**config.mk**
```make
export PLATFORM = ihp-sg13g2
export DESIGN_NAME = step_response_monitor
export DESIGN_NICKNAME = d
export VERILOG_FILES = /design/src/rtl/step_mon_pkg.sv /design/src/rtl/band_compare.sv /design/src/rtl/step_response_monitor.sv
export SDC_FILE = /design/constraint.sdc
export NUM_CORES = 1
export LEC_CHECK = 0
export BUFFER_PORTS_ARGS = -buffer_cell sg13g2_buf_4
export CORE_ASPECT_RATIO = 1.5
export CORE_UTILIZATION = 53
export CTS_BUF_LIST = sg13g2_buf_16
export DETAILED_ROUTE_END_ITERATION = 10
export PLACE_DENSITY_LB_ADDON = 0.3
export SETUP_SLACK_MARGIN = 0.2
export SLEW_MARGIN = 20
export SYNTH_ARGS = -nofsm -noshare
export SYNTH_HDL_FRONTEND = slang
export SYNTH_SLANG_ARGS = --single-unit
```
**constraint.sdc**
```tcl
create_clock -name emu_clk -period 3 [get_ports emu_clk]
set_clock_uncertainty 0.1 [all_clocks]
set_input_delay 0.45 -clock emu_clk [delete_from_list [all_inputs] [get_ports emu_clk]]
set_output_delay 0.45 -clock emu_clk [all_outputs]
set_load 0.05 [all_outputs]
```
**src/rtl/step_mon_pkg.sv**
```systemverilog
// Shared types and helpers for step_response_monitor and its band comparator.
package step_mon_pkg;

  typedef enum logic [1:0] {IDLE, ARMED, TRACK, DONE} state_t;

  // Extra bits that keep in_val - target from wrapping.
  localparam int ERR_EXT = 1;

  function automatic logic [31:0] sat_inc(input logic [31:0] cnt, input logic [31:0] max_val);
    return (cnt >= max_val) ? max_val : cnt + 32'd1;
  endfunction

endpackage

```
**src/rtl/band_compare.sv**
```systemverilog
// Registered |in_val - target| <= tol check on signed fixed-point values.
// The result is independent of the shared exponent, so other checkers can reuse it.
module band_compare
  import step_mon_pkg::*;
#(
  parameter int WIDTH = 16
) (
  input  logic             clk,
  input  logic             rst,
  input  logic [WIDTH-1:0] in_val,
  input  logic [WIDTH-1:0] target,
  input  logic [WIDTH-1:0] tol,
  output logic             in_band
);

  localparam int EW = WIDTH + ERR_EXT;

  logic signed [EW-1:0] err;
  logic signed [EW-1:0] abs_err;
  logic signed [EW-1:0] tol_ext;
  logic                 in_band_d;

  // A negative tolerance can never be met because abs_err is never negative.
  always_comb begin
    err       = $signed({{ERR_EXT{in_val[WIDTH-1]}}, in_val})
              - $signed({{ERR_EXT{target[WIDTH-1]}}, target});
    abs_err   = err[EW-1] ? -err : err;
    tol_ext   = $signed({{ERR_EXT{tol[WIDTH-1]}}, tol});
    in_band_d = (abs_err <= tol_ext);
  end

  always_ff @(posedge clk) begin
    if (rst) in_band <= 1'b0;
    else     in_band <= in_band_d;
  end

endmodule

```
**src/rtl/step_response_monitor.sv**
```systemverilog
// Settling-time monitor for an emulated analog output after a stimulus step.
// Optional feature macro: STEP_MON_PEAK_EN (tracks the signed peak of in_val).
module step_response_monitor
  import step_mon_pkg::*;
#(
  parameter int WIDTH       = 16,
  parameter int EXPONENT    = -12,
  parameter int HOLD_CYCLES = 4,
  parameter int TIMEOUT     = 1024,
  parameter int CNT_WIDTH   = 16
) (
  input  logic                 emu_clk,
  input  logic                 emu_rst,
  input  logic                 start,
  input  logic [WIDTH-1:0]     in_val,
  input  logic [WIDTH-1:0]     target,
  input  logic [WIDTH-1:0]     tol,
  output logic                 busy,
  output logic                 done,
  output logic                 settled,
  output logic [CNT_WIDTH-1:0] settle_time,
  output logic [WIDTH-1:0]     peak_val
);

  localparam int                   RUN_W     = $clog2(HOLD_CYCLES + 1);
  localparam logic [CNT_WIDTH-1:0] TIMEOUT_C = CNT_WIDTH'(TIMEOUT);
  localparam logic [RUN_W-1:0]     HOLD_C    = RUN_W'(HOLD_CYCLES);

  // Ports carry fractional fixed-point values; the counter must be able to report TIMEOUT.
  if (HOLD_CYCLES < 1 || TIMEOUT < 1 || TIMEOUT >= (1 << CNT_WIDTH) || EXPONENT > 0) begin : g_bad_params
    $error("step_response_monitor: invalid parameter set");
  end

  state_t               state;
  state_t               state_next;
  logic [WIDTH-1:0]     target_q;
  logic [WIDTH-1:0]     tol_q;
  logic [CNT_WIDTH-1:0] k;
  logic [CNT_WIDTH-1:0] k_inc;
  logic [CNT_WIDTH-1:0] k0;
  logic [CNT_WIDTH-1:0] k0_cur;
  logic [RUN_W-1:0]     run;
  logic [RUN_W-1:0]     run_inc;
  logic                 in_band;
  logic                 success;
  logic                 timeout_hit;

  band_compare #(.WIDTH(WIDTH)) u_band (
    .clk     (emu_clk),
    .rst     (emu_rst),
    .in_val  (in_val),
    .target  (target_q),
    .tol     (tol_q),
    .in_band (in_band)
  );

  // k0_cur covers HOLD_CYCLES=1, where success arrives before k0 is stored.
  always_comb begin
    k_inc       = CNT_WIDTH'(sat_inc(32'(k), 32'(TIMEOUT)));
    run_inc     = RUN_W'(sat_inc(32'(run), 32'(HOLD_CYCLES)));
    k0_cur      = (run == '0) ? k : k0;
    success     = (state == TRACK) && in_band && (run_inc == HOLD_C);
    timeout_hit = (state == TRACK) && !success && (k_inc == TIMEOUT_C);
  end

  always_ff @(posedge emu_clk) begin
    if (emu_rst) state <= IDLE;
    else         state <= state_next;
  end

  always_comb begin
    state_next = state;
    if (start) begin
      state_next = ARMED;
    end else begin
      case (state)
        ARMED:   state_next = TRACK;
        TRACK:   if (success || timeout_hit) state_next = DONE;
        default: state_next = state;
      endcase
    end
  end

  always_comb begin
    busy = (state == ARMED) || (state == TRACK);
  end

  always_ff @(posedge emu_clk) begin
    if (emu_rst) begin
      target_q    <= '0;
      tol_q       <= '0;
      k           <= '0;
      k0          <= '0;
      run         <= '0;
      done        <= 1'b0;
      settled     <= 1'b0;
      settle_time <= '0;
    end else if (start) begin
      target_q <= target;
      tol_q    <= tol;
      k        <= '0;
      k0       <= '0;
      run      <= '0;
      done     <= 1'b0;
      settled  <= 1'b0;
    end else if (state == TRACK) begin
      k <= k_inc;
      if (in_band) begin
        run <= run_inc;
        k0  <= k0_cur;
      end else begin
        run <= '0;
      end
      if (success) begin
        done        <= 1'b1;
        settled     <= 1'b1;
        settle_time <= k0_cur;
      end else if (timeout_hit) begin
        done        <= 1'b1;
        settled     <= 1'b0;
        settle_time <= TIMEOUT_C;
      end
    end
  end

`ifdef STEP_MON_PEAK_EN
  localparam logic [WIDTH-1:0] MOST_NEG = {1'b1, {(WIDTH-1){1'b0}}};

  logic [WIDTH-1:0] peak_q;

  // Every in_val seen while busy is a sample of the current measurement.
  always_ff @(posedge emu_clk) begin
    if (emu_rst)                                           peak_q <= '0;
    else if (start)                                        peak_q <= MOST_NEG;
    else if (busy && ($signed(in_val) > $signed(peak_q))) peak_q <= in_val;
  end

  assign peak_val = peak_q;
`else
  assign peak_val = '0;
`endif

endmodule

```
==> results.md, run 1 <==
| Parameter | Reported |
| --- | --- |
| Run status | finished with violations |
| Violations in the final reports | fanout limit |
| TritonCTS clock tree | built |
| Initial antenna violation count | 0 |
| Highest-delay cell along the critical path | nor4_1 |
| Std-Cell Rows | 45 |
| Total wirelength of the detailed-routed design | 23,200 microns |
| Part of the cycle the worst path needs | 92.7% |
| Data required, critical path | 3.00 ns |
| Starting density of the core | 54.4% |
| Pin count of the biggest net entering global routing | 17 |
| Antenna violation net count after detailed routing | 0 |
| Antenna cells | 0 |
| Chain of cells forming the critical path | buf_4 -> nor2b_2 -> a221oi_1 -> buf_2 -> o21ai_1 -> buf_2 -> a21oi_2 -> buf_1 -> nor4_1 -> or4_1 -> o21ai_1 -> buf_1 -> nor3_2 -> o21ai_1 -> and2_1 -> or4_1 -> nor4_2 -> and4_1 -> a21o_1 |
| Hold Path Class | register to register |
| Final GP Congestion | 0.528 |
| Count of nets after finishing | 1,056 |
| Critical path buffer and inverter count | 5 |
| Clk Tree Root Cell | buf_16 |
| Worst-case register-to-register setup slack | 0.25 ns |
| First-pass iteration count of the detailed router | 4 |
| Post-synth design cell area | 10,700 sq um |
| CORE AREA | 19,600 sq um |
| Max Cap Viol | 0 |
| Synthesized area divided by synthesized cell count | 13.6 sq um |
| Number of violations reported at the end of detailed-routing iteration 0 | 458 |
| Worst-Margin Slew | 0.768 ns |
| Count of hold buffers inserted by post-cts repair | 0 |
| Post-synthesis register bit count | 83 |
| Setup Total Neg Slack | 0 ns |
| Fraction of the yosys area taken by sequential cells | 38.1% |
| Post-route DRC | 0 |
| Area used by multi-input combinational logic | 5840 sq um |
| Final HPWL from detailed placement | 18,300 microns |
| Start point of the worst hold path | k0[15]$_SDFFE_PP0P_ |
| CTS clock-pin slew for the worst setup and hold paths | 0.03 ns |
| Die outline width | 151 microns |
| Launch instance of the worst register-to-register path | target_q[1]$_SDFFE_PP0P_ |
| TritonCTS buffer count | 17 |
| Final count of hold timing violations | 0 |
| RSZ-0062 raised after global routing | true |
| Setup CP Type | input pin to register |
| Cell mode on critical path | o21ai_1 |
| Maximum level of the CTS H-tree | 4 |
| Crit start category | input pin |
| Die Footprint | 31,500 sq um |
| Family of cells with the greatest summed delay on the critical path | simple AND/OR/NAND/NOR gates |
| Number of filler instances in the final layout | 968 |
| Highest ir drop seen on vdd | 5.49 mV |
| Number of clock sinks seen by CTS | 83 |
| Vias after detailed routing | 5,973 |
| Max Fanout on Critical Path | 6 |
| Yosys warns | 1 |
| Finish-stage setup viols | 0 |
| Die outline height | 209 microns |
| Lkg Pwr | 463 nW |
| Wire length of the first global-routing pass | 35,100 microns |
| Post-synthesis instance total | 783 |
| Number of max-fanout violations in the final report | 1 |
| Endpoint of the most critical register-to-register path | u_band.in_band$_SDFF_PP0_ |
| Relative slew margins | 69.4% |
| Worst setup endpoint | u_band.in_band$_SDFF_PP0_ |
| Fmax | 360 MHz |
| Final critical delay including setup and external delays | 2.78 ns |
| Tap Count | 0 |
| Global-route total usage across every layer | 9.79% |
| Data arrival time of the worst path | 2.78 ns |
| Stage delay of the slowest cell on the critical path | 0.20 ns |
| Metal3 wire length | 7640 microns |
| Via count of the first global-routing pass | 5,502 |
| Global-route congestion overflow total | 0 |
| Combined flip-flop and latch cell area | 4070 sq um |
| Number of cells on the worst reg-to-reg path | 27 |
| DR vias/cell | 5.88 |
| Metal4 layer wire length in the routed design | 1800 microns |
| Post-synthesis cell type count | 41 |
| Clock latency on the worst-skew pair | 0.22 ns |
| P&R area growth vs syn | 26.5% |
| Drt wl/cell | 22.9 microns |
| P per Cell Area | 240 nW/um^2 |
| Core utilization of the finished layout | 68.9% |
| Total count of max-transition violations in the final report | 0 |
| Length of routed wiring on Metal2 | 13,800 microns |
| Critical path depth | 19 |
| Maximum clock insertion buffer count | 2 |
| # port buffers | 69 |
| Proportion of layout cells with a drive suffix above 1 | 12.6% |
| Critical Path Sink Type | register |
| Crit path from | in_val[0] |
| Count of boundary I/O pins | 86 |
[where the power goes]
group          switching, mW  internal (mW)
Sequential            0.0207           1.53
Combinational          0.281          0.203
Clock                  0.376          0.829
[routing by layer]
layer | up-vias | track usage, % | part of all wire (%)
Metal1 | 3052 | - | -
Metal2 | 2647 | 28.7 | 59
Metal3 | 274 | 11.6 | 33
Metal4 | 0 | 0.732 | 7.7
Metal5 | - | 0 | 0
[layout by cell type, fill, tap and decap left out, types with 2 or more instances in the layout]
master    Yosys  final
or2_2         4      4
nor2_1       62     60
buf_2         1     14
nor2_2        1      3
a21oi_1      74     74
or4_1         6      6
xnor2_1      28     28
mux2_1       17     17
nor2b_2       2      4
nor3_2        2      2
dfrbpq_2      0      2
or3_2         2      2
nand3b_1      7      7
buf_1        55     88
and4_1        6      6
xor2_1       15     15
buf_16        0     18
nor2b_1      17     15
o21ai_1      41     41
nand4_1       9      9
nand2b_1     22     21
or2_1        15     15
nor3_1       18     18
a22oi_1      19     19
nor4_1        9      7
inv_1        38     51
nand2_2       2      2
nand3_1      24     24
a221oi_1     16     16
a21o_1       14     14
nand2b_2      1      2
buf_4         7     69
tiehi         1     83
nor4_2        1      3
tielo         1     16
and2_1       18     18
nand2_1     138    138
dfrbpq_1     83     81
[stage by stage]
| stage | hold slack, ns | setup slack, ns | total power, mW | cell area, sq um | std cells |
|---|---|---|---|---|---|
| final | 0.172 | 0.218 | 3.24 | 13500 | 1016 |
| after global routing | 0.181 | 0.0924 | 3.34 | 13500 | 1016 |
| after CTS | 0.175 | 0.274 | 3.22 | 13100 | 980 |
| after detailed placement | 0.167 | -0.0998 | 2.01 | 12300 | 949 |
| after global placement | 0.164 | 0.0158 | 1.99 | 12300 | 949 |
| after floorplan | 0.155 | 0.177 | 1.89 | 11400 | 880 |
[final cells by class]
type                       count  area share [%]
clock buffer                  17            5.72
timing repair buffer         172            13.4
tie                           99            5.33
multi-input combinational    594            43.3
clock inverter                13           0.524
inverter                      38            1.53
sequential                    83            30.2
[Yosys cell counts]
cell type | instances | area (sq um)
nor4_1 | 9 | 98.0
buf_4 | 7 | 102
o21ai_1 | 41 | 372
a21oi_1 | 74 | 671
nand2_1 | 138 | 1000
nand3_1 | 24 | 218
nand4_1 | 9 | 98.0
a21o_1 | 14 | 178
xnor2_1 | 28 | 406
nor3_2 | 2 | 32.7
nor2_1 | 62 | 450
or3_2 | 2 | 29.0
nand2b_2 | 1 | 14.5
and4_2 | 1 | 16.3
and3_1 | 1 | 12.7
and4_1 | 6 | 87.1
buf_1 | 55 | 399
or2_1 | 15 | 136
xor2_1 | 15 | 218
or2_2 | 4 | 43.5
nand3b_1 | 7 | 88.9
and2_1 | 18 | 163
a21oi_2 | 1 | 14.5
nor3_1 | 18 | 163
mux2_1 | 17 | 308
mux2_2 | 1 | 20.0
inv_1 | 38 | 207
dfrbpq_1 | 83 | 4070
nand2_2 | 2 | 21.8
nor2b_1 | 17 | 154
nor2_2 | 1 | 10.9
nand2b_1 | 22 | 200
nor4_2 | 1 | 21.8
or4_1 | 6 | 87.1
a221oi_1 | 16 | 232
buf_8 | 3 | 70.8
buf_2 | 1 | 9.07
tielo | 1 | 7.26
a22oi_1 | 19 | 206
tiehi | 1 | 7.26
nor2b_2 | 2 | 25.4
[what timing repair did]
action,CTS,global route
pin swaps,1,26
gates resized for setup,0,16
endpoints found under the setup margin,1,1
setup buffers,1,36
[state kept, by name, summed over array words and instances (netlist names)]
name            count
k0                 16
settle_time        16
target_q           16
tol_q              16
k                  11
run                 3
state               2
done                1
settled             1
u_band.in_band      1
[worst min-delay path by stage]
stage | end | slack, ns | cells after the start
after floorplan | k0[11]$_SDFFE_PP0P_ | 0.15 | 1
after global placement | k0[12]$_SDFFE_PP0P_ | 0.16 | 1
after detailed placement | k0[13]$_SDFFE_PP0P_ | 0.17 | 1
after CTS | k0[13]$_SDFFE_PP0P_ | 0.17 | 1
after global routing | k0[13]$_SDFFE_PP0P_ | 0.18 | 1
final | k0[15]$_SDFFE_PP0P_ | 0.17 | 1
[kinds of logic after synthesis]
family	synth area share, %
muxes	3.08
DFF	38.1
xor gates and xnor gates	5.85
other	0.136
and+or+nand+nor	29.7
buffers and inverters	7.38
AOI/OAI and AO/OA	15.7
[worst register-to-register path, delay by kind of cell, from the launching register on]
family	cells	stage delay (ns)
compound gates	4	0.36
mux	1	0.13
flops	1	0.21
xor+xnor	1	0.15
buf+inv	18	1.27
simple gates	3	0.43
No activity file was read; power rests on OpenSTA's default activity.
==> inputs of run 2 (changes only) <==
Settings changed: CTS_BUF_LIST sg13g2_buf_16 to unset, REMOVE_ABC_BUFFERS set to 1.
==> run 2 against run 1 <==
The flow still finishes with violations (fanout limit). Sequential cell count unchanged. Fmax increased by 0.26%. Sequential share of layout area decreased by 0.11 points. Non-clock buffer count increased by 7. Final area increased by 0.35%. Utilization increased by 0.24 points. Count of clock-buffer cells in the layout unchanged. Critical path depth increased by 1. Sequential power about the same. Critical path type is now register to register. Largest power group unchanged.
==> results.md, run 2 (synthesis gave the netlist of run 1 again) <==
| Parameter | Reported |
| --- | --- |
| Run status | finished with violations |
| Violations in the final reports | fanout limit |
| Fmax | 360 MHz |
| Data arrival time of the worst path | 2.86 ns |
| Hold Path Class | register to register |
| Metal3 wire length | 7590 microns |
| Count of nets after finishing | 1,063 |
| Share of power burned in registers | 48.1% |
| Wire length of the first global-routing pass | 34,200 microns |
| Die outline width | 151 microns |
| Critical Path Sink Type | register |
| Metal4 layer wire length in the routed design | 1520 microns |
| Highest-delay cell along the critical path | dfrbpq_2 |
| # port buffers | 69 |
| Final GP Congestion | 0.518 |
| WHS | 0.174 ns |
| CORE AREA | 19,600 sq um |
| Pin count of the biggest net entering global routing | 17 |
| Number of violations reported at the end of detailed-routing iteration 0 | 387 |
| Crit path from | target_q[0]$_SDFFE_PP0P_ |
| Setup Total Neg Slack | 0 ns |
| DR vias/cell | 5.76 |
| Starting density of the core | 54.4% |
| Highest ir drop seen on vdd | 7.18 mV |
| Count of hold buffers inserted by post-cts repair | 0 |
| Clk Tree Root Cell | buf_8 |
| Final critical delay including setup and external delays | 2.77 ns |
| Top library cells by usage in the layout, fill and taps aside | 138 x nand2_1, 95 x buf_1, 83 x tiehi, 81 x dfrbpq_1, 73 x a21oi_1 |
| Number of max-fanout violations in the final report | 1 |
| Lkg Pwr | 464 nW |
| Max Cap Viol | 0 |
| Drt wl/cell | 21.3 microns |
| Die Footprint | 31,500 sq um |
| Switch Pwr | 0.666 mW |
| Launch instance of the worst register-to-register path | target_q[0]$_SDFFE_PP0P_ |
| Via count of the first global-routing pass | 5,480 |
| Internal portion of total power | 2.55 mW |
| Relative slew margins | 75.8% |
| Relative contribution of the clock network to total power | 36.8% |
| Clock latency on the worst-skew pair | 0.30 ns |
| Post-route DRC | 0 |
| Maximum level of the CTS H-tree | 4 |
| P per Cell Area | 238 nW/um^2 |
| Length of routed wiring on Metal2 | 12,700 microns |
| Proportion of layout cells with a drive suffix above 1 | 12.5% |
| Most frequent standard cell in the layout excluding fill and tap cells | nand2_1 |
| Initial antenna violation count | 0 |
| Part of the cycle the worst path needs | 92.5% |
| Finish-stage setup viols | 0 |
| Share of total power consumed by net switching | 20.7% |
| Combinational share of power | 15.1% |
| Final HPWL from detailed placement | 17,500 microns |
| TritonCTS clock tree | built |
| Maximum clock insertion buffer count | 2 |
| Cell mode on critical path | buf_1 |
| Antenna violation net count after detailed routing | 0 |
| Vias after detailed routing | 5,897 |
| Stage delay of the slowest cell on the critical path | 0.19 ns |
| Count of boundary I/O pins | 86 |
| P&R area growth vs syn | 26.9% |
| Total wirelength of the detailed-routed design | 21,800 microns |
| Setup CP Type | register to register |
| Chain of cells forming the critical path | nor2b_2 -> a221oi_1 -> buf_2 -> buf_1 -> o21ai_1 -> buf_1 -> buf_1 -> a21oi_2 -> a221oi_1 -> or3_2 -> nand4_1 -> buf_8 -> nor3_2 -> buf_2 -> nor3_2 -> o21ai_1 -> nand4_1 -> nor4_2 -> and4_1 -> a21o_1 |
| Tap Count | 0 |
| CTS clock-pin slew for the worst setup and hold paths | 0.03 ns |
| Max Fanout on Critical Path | 7 |
| Total count of max-transition violations in the final report | 0 |
| First-pass iteration count of the detailed router | 5 |
| RSZ-0062 raised after global routing | true |
| Number of clock sinks seen by CTS | 83 |
| Antenna cells | 0 |
| TritonCTS buffer count | 17 |
| Global-route congestion overflow total | 0 |
| Family of cells with the greatest summed delay on the critical path | simple AND/OR/NAND/NOR gates |
| Data required, critical path | 3.09 ns |
| Critical path buffer and inverter count | 6 |
| Crit start category | register |
| Global-route total usage across every layer | 9.42% |
| Worst-Margin Slew | 0.608 ns |
| Die outline height | 209 microns |
| Std-Cell Rows | 45 |
| Start point of the worst hold path | k0[11]$_SDFFE_PP0P_ |
| Final count of hold timing violations | 0 |
-- run 2: changes by cell type in the layout (fill, tap and decap cells not counted), moves of 2 or more --
| cell | previous run | this run |
|---|---|---|
| buf_2 | 14 | 12 |
| buf_1 | 88 | 95 |
| buf_8 | 0 | 4 |
| buf_16 | 18 | 16 |
-- run 2: cell type report --
cell class	count	area, sq um
inverter	38	207
clock inverter	13	70.8
fill	939	6060
tie	99	719
clock buffer	17	749
multi-input combinational	594	5850
timing repair buffer	179	1870
sequential	83	4070
-- run 2: final timing paths --
kind         depth (start not counted)                         to  slack, ns
min                                  1        k0[11]$_SDFFE_PP0P_       0.17
max reg2reg                         20  u_band.in_band$_SDFF_PP0_       0.23
min reg2reg                          1        k0[11]$_SDFFE_PP0P_       0.17
max                                 20  u_band.in_band$_SDFF_PP0_       0.23
-- run 2: per-stage QoR --
stage                     cell area (sq um)  total power [mW]  setup WS [ns]  std cells  util, %
after floorplan                       10800              1.85         -0.518        814        -
after global placement                12500              2.00         -0.110        972     63.8
after detailed placement              12500              2.02         -0.215        972     63.8
after CTS                             13400              3.22          0.200       1009     68.3
after global routing                  13500              3.35          0.116       1023     69.1
final                                 13500              3.22          0.226       1023     69.1
-- run 2: power by group through the flow --
stage / clock network (mW) / logic, mW / registers (mW)
6_report: 1.18 / 0.486 / 1.55
3_3_place_gp: 0 / 0.443 / 1.56
3_5_place_dp: 0 / 0.458 / 1.56
2_1_floorplan: 0 / 0.302 / 1.55
4_1_cts: 1.21 / 0.465 / 1.55
5_1_grt: 1.26 / 0.535 / 1.55
-- run 2: per-layer routing --
layer | vias up | global-route usage (%) | share of wire (%)
Metal1 | 3072 | - | -
Metal4 | 0 | 0.359 | 7.0
Metal2 | 2574 | 27.1 | 58
Metal3 | 251 | 11.8 | 35
Metal5 | - | 0 | 0
-- run 2: repair_timing --
item,CTS,global route
setup buffers,7,14
setup endpoints to repair,1,1
resized for setup,2,13
pin swaps,15,30
==> inputs of run 3 (changes only) <==
Settings changed: CORE_ASPECT_RATIO 1.5 to unset, HOLD_SLACK_MARGIN set to 0.15.
Clock period 3 ns to 2.4 ns, I/O delays scaled along.
==> run 3 against run 2 <==
The run ends with fanout limit, setup timing unresolved. Sequential cell count did not move. Worst setup slack lost 0.75 ns. Routed wire length rose by 7.1%. Fmax down 5.3%. Total power grew 29%. Critical path depth is 12 higher. Non-clock buffer count rose by 153. Via count increased by 7.5%. Hold slack worse by 0.0070 ns. Final area is 10% higher. Clock power rose by 27%. Sequential power rose by 25%. Highest routed layer is now Metal5.
==> results.md, run 3 (synthesis gave the netlist of run 1 again) <==
| Parameter | Reported |
| --- | --- |
| Total wirelength of the detailed-routed design | 23,400 microns |
| Setup Slack @ Placement | -0.643 ns |
| Uppermost layer routed | Metal5 |
| Relative contribution of the clock network to total power | 36.3% |
| Antenna cells | 0 |
| Switch Pwr | 0.883 mW |
| Length of routed wiring on Metal2 | 12,700 microns |
| TritonCTS clock tree | built |
| Setup CP Type | register to register |
| Final HPWL from detailed placement | 17,400 microns |
| Highest-delay cell along the critical path | dfrbpq_2 |
| Relative slew margins | 82.1% |
| Die outline width | 177 microns |
| Run status | finished with violations |
| Number of max-fanout violations in the final report | 1 |
| CTS clock-pin slew for the worst setup and hold paths | 0.03 ns |
| Share of power burned in registers | 46.6% |
| Tap Count | 0 |
| Launch instance of the worst register-to-register path | target_q[1]$_SDFFE_PP0P_ |
| Share of total power consumed by net switching | 21.3% |
| Proportion of layout cells with a drive suffix above 1 | 11.6% |
| Global-route congestion overflow total | 0 |
| Number of cells on the worst reg-to-reg path | 32 |
| Data required, critical path | 2.48 ns |
| Max Fanout on Critical Path | 3 |
| Worst-Margin Slew | 0.448 ns |
| Most frequent standard cell in the layout excluding fill and tap cells | buf_1 |
| Hold Path Class | input pin to register |
| Lkg Pwr | 401 nW |
| Metal4 layer wire length in the routed design | 1220 microns |
| Std-Cell Rows | 37 |
| Endpoint of the most critical register-to-register path | u_band.in_band$_SDFF_PP0_ |
| Post-route DRC | 0 |
| Die Footprint | 31,300 sq um |
| Final count of hold timing violations | 0 |
| Crit start category | register |
| Stage delay of the slowest cell on the critical path | 0.19 ns |
| Top library cells by usage in the layout, fill and taps aside | 205 x buf_1, 138 x nand2_1, 83 x tiehi, 81 x dfrbpq_1, 74 x a21oi_1 |
| Die outline height | 177 microns |
| First-pass iteration count of the detailed router | 5 |
| Count of nets after finishing | 1,216 |
| Metal3 wire length | 9360 microns |
| Number of violations reported at the end of detailed-routing iteration 0 | 418 |
| Highest ir drop seen on vdd | 6.82 mV |
| Starting density of the core | 53.9% |
| Pin count of the biggest net entering global routing | 17 |
| Hold Crit Endpoint | tol_q[3]$_SDFFE_PP0P_ |
| Count of boundary I/O pins | 86 |
| Initial antenna violation count | 0 |
| Maximum level of the CTS H-tree | 4 |
| DR vias/cell | 5.39 |
| Setup Total Neg Slack | -0.529 ns |
| Cell mode on critical path | buf_1 |
| Maximum clock insertion buffer count | 2 |
| Critical Path Sink Type | register |
| CORE AREA | 19,800 sq um |
| RSZ-0062 raised after global routing | true |
| Start point of the worst hold path | tol[3] |
| Internal portion of total power | 3.26 mW |
| P&R area growth vs syn | 39.9% |
| Drt wl/cell | 19.9 microns |
| # port buffers | 69 |
| Max Cap Viol | 0 |
| Finish-stage setup viols | 1 |
| Worst-case register-to-register setup slack | -0.53 ns |
| Global-route total usage across every layer | 10.4% |
| Setup slack of the critical path after layout | -0.529 ns |
| Final critical delay including setup and external delays | 2.93 ns |
| Final GP Congestion | 0.503 |
| Fmax | 341 MHz |
| Total count of max-transition violations in the final report | 0 |
| Worst hold path depth | 3 |
| Vias after detailed routing | 6,339 |
| Part of the cycle the worst path needs | 122% |
| Number of clock sinks seen by CTS | 83 |
| Data arrival time of the worst path | 3.01 ns |
| P per Cell Area | 277 nW/um^2 |
| Combinational share of power | 17.1% |
| Wire length of the first global-routing pass | 38,600 microns |
| Violations in the final reports | fanout limit, setup timing |
| Via count of the first global-routing pass | 6,381 |
| Clk Tree Root Cell | buf_8 |
| Antenna violation net count after detailed routing | 0 |
| Clock latency on the worst-skew pair | 0.29 ns |
| TritonCTS buffer count | 17 |
run 3: cell count changes in the layout (fill, tap and decap cells not counted), moves of 3 or more:
| cell | previous run | this run |
|---|---|---|
| nor2_1 | 61 | 58 |
| dlygate4sd3_1 | 0 | 33 |
| nor2_2 | 2 | 5 |
| buf_2 | 12 | 22 |
| buf_1 | 95 | 205 |
run 3: metal layers:
layer | global-route usage, % | up-vias
Metal5 | 0 | -
Metal4 | 0.708 | 12
Metal3 | 15.0 | 209
Metal2 | 27.3 | 2741
Metal1 | - | 3377
run 3: area by class of cell:
| type | instances | area, sq um |
|---|---|---|
| clock buffer | 17 | 749 |
| clock inverter | 13 | 70.8 |
| fill | 931 | 4880 |
| inverter | 38 | 207 |
| multi-input combinational | 594 | 5830 |
| sequential | 83 | 4070 |
| tie | 99 | 719 |
| timing repair buffer | 332 | 3280 |
run 3: how the worst max path moves through the flow:
stage	slack (ns)	start	to
floorplan	-1.03	in_val[8]	u_band.in_band$_SDFF_PP0_
global placement	-0.57	in_val[1]	u_band.in_band$_SDFF_PP0_
detailed placement	-0.64	in_val[1]	u_band.in_band$_SDFF_PP0_
CTS	-0.32	target_q[1]$_SDFFE_PP0P_	u_band.in_band$_SDFF_PP0_
global route	-0.70	target_q[1]$_SDFFE_PP0P_	u_band.in_band$_SDFF_PP0_
finish	-0.53	target_q[1]$_SDFFE_PP0P_	u_band.in_band$_SDFF_PP0_
run 3: stage by stage:
stage               cells  power [mW]  hold slack [ns]  util (%)  area (sq um)
finish               1176        4.14            0.167      75.3         14900
global route         1176        4.30            0.160      75.3         14900
CTS                  1176        4.14            0.154      75.2         14900
detailed placement   1074        2.57            0.167      66.9         13200
floorplan             814        2.32            0.155         -         10800
global placement     1074        2.56            0.165      66.9         13200
run 3: timing repair:
| item | in CTS | in global routing |
|---|---|---|
| endpoints found under the setup margin | 1 | 16 |
| endpoints found under the hold margin | 32 | 0 |
| pin swaps | 22 | 1 |
| resized for setup | 4 | 9 |
| hold buffers | 33 | 0 |
| setup buffers | 39 | 0 |
run 3: power by group through the flow:
stage | Clock (mW) | Combinational, mW | Sequential (mW)
6_report | 1.50 | 0.707 | 1.93
5_1_grt | 1.59 | 0.780 | 1.93
4_1_cts | 1.52 | 0.687 | 1.93
3_5_place_dp | 0 | 0.630 | 1.94
3_3_place_gp | 0 | 0.617 | 1.94
2_1_floorplan | 0 | 0.377 | 1.94
run 3: critical path, delay by kind of cell (launching register included):
kind	cells	cell delay, ns
buf+inv	24	1.59
compound gates	2	0.18
mux	1	0.12
flops	1	0.19
simple gates	3	0.37
xor+xnor	2	0.23
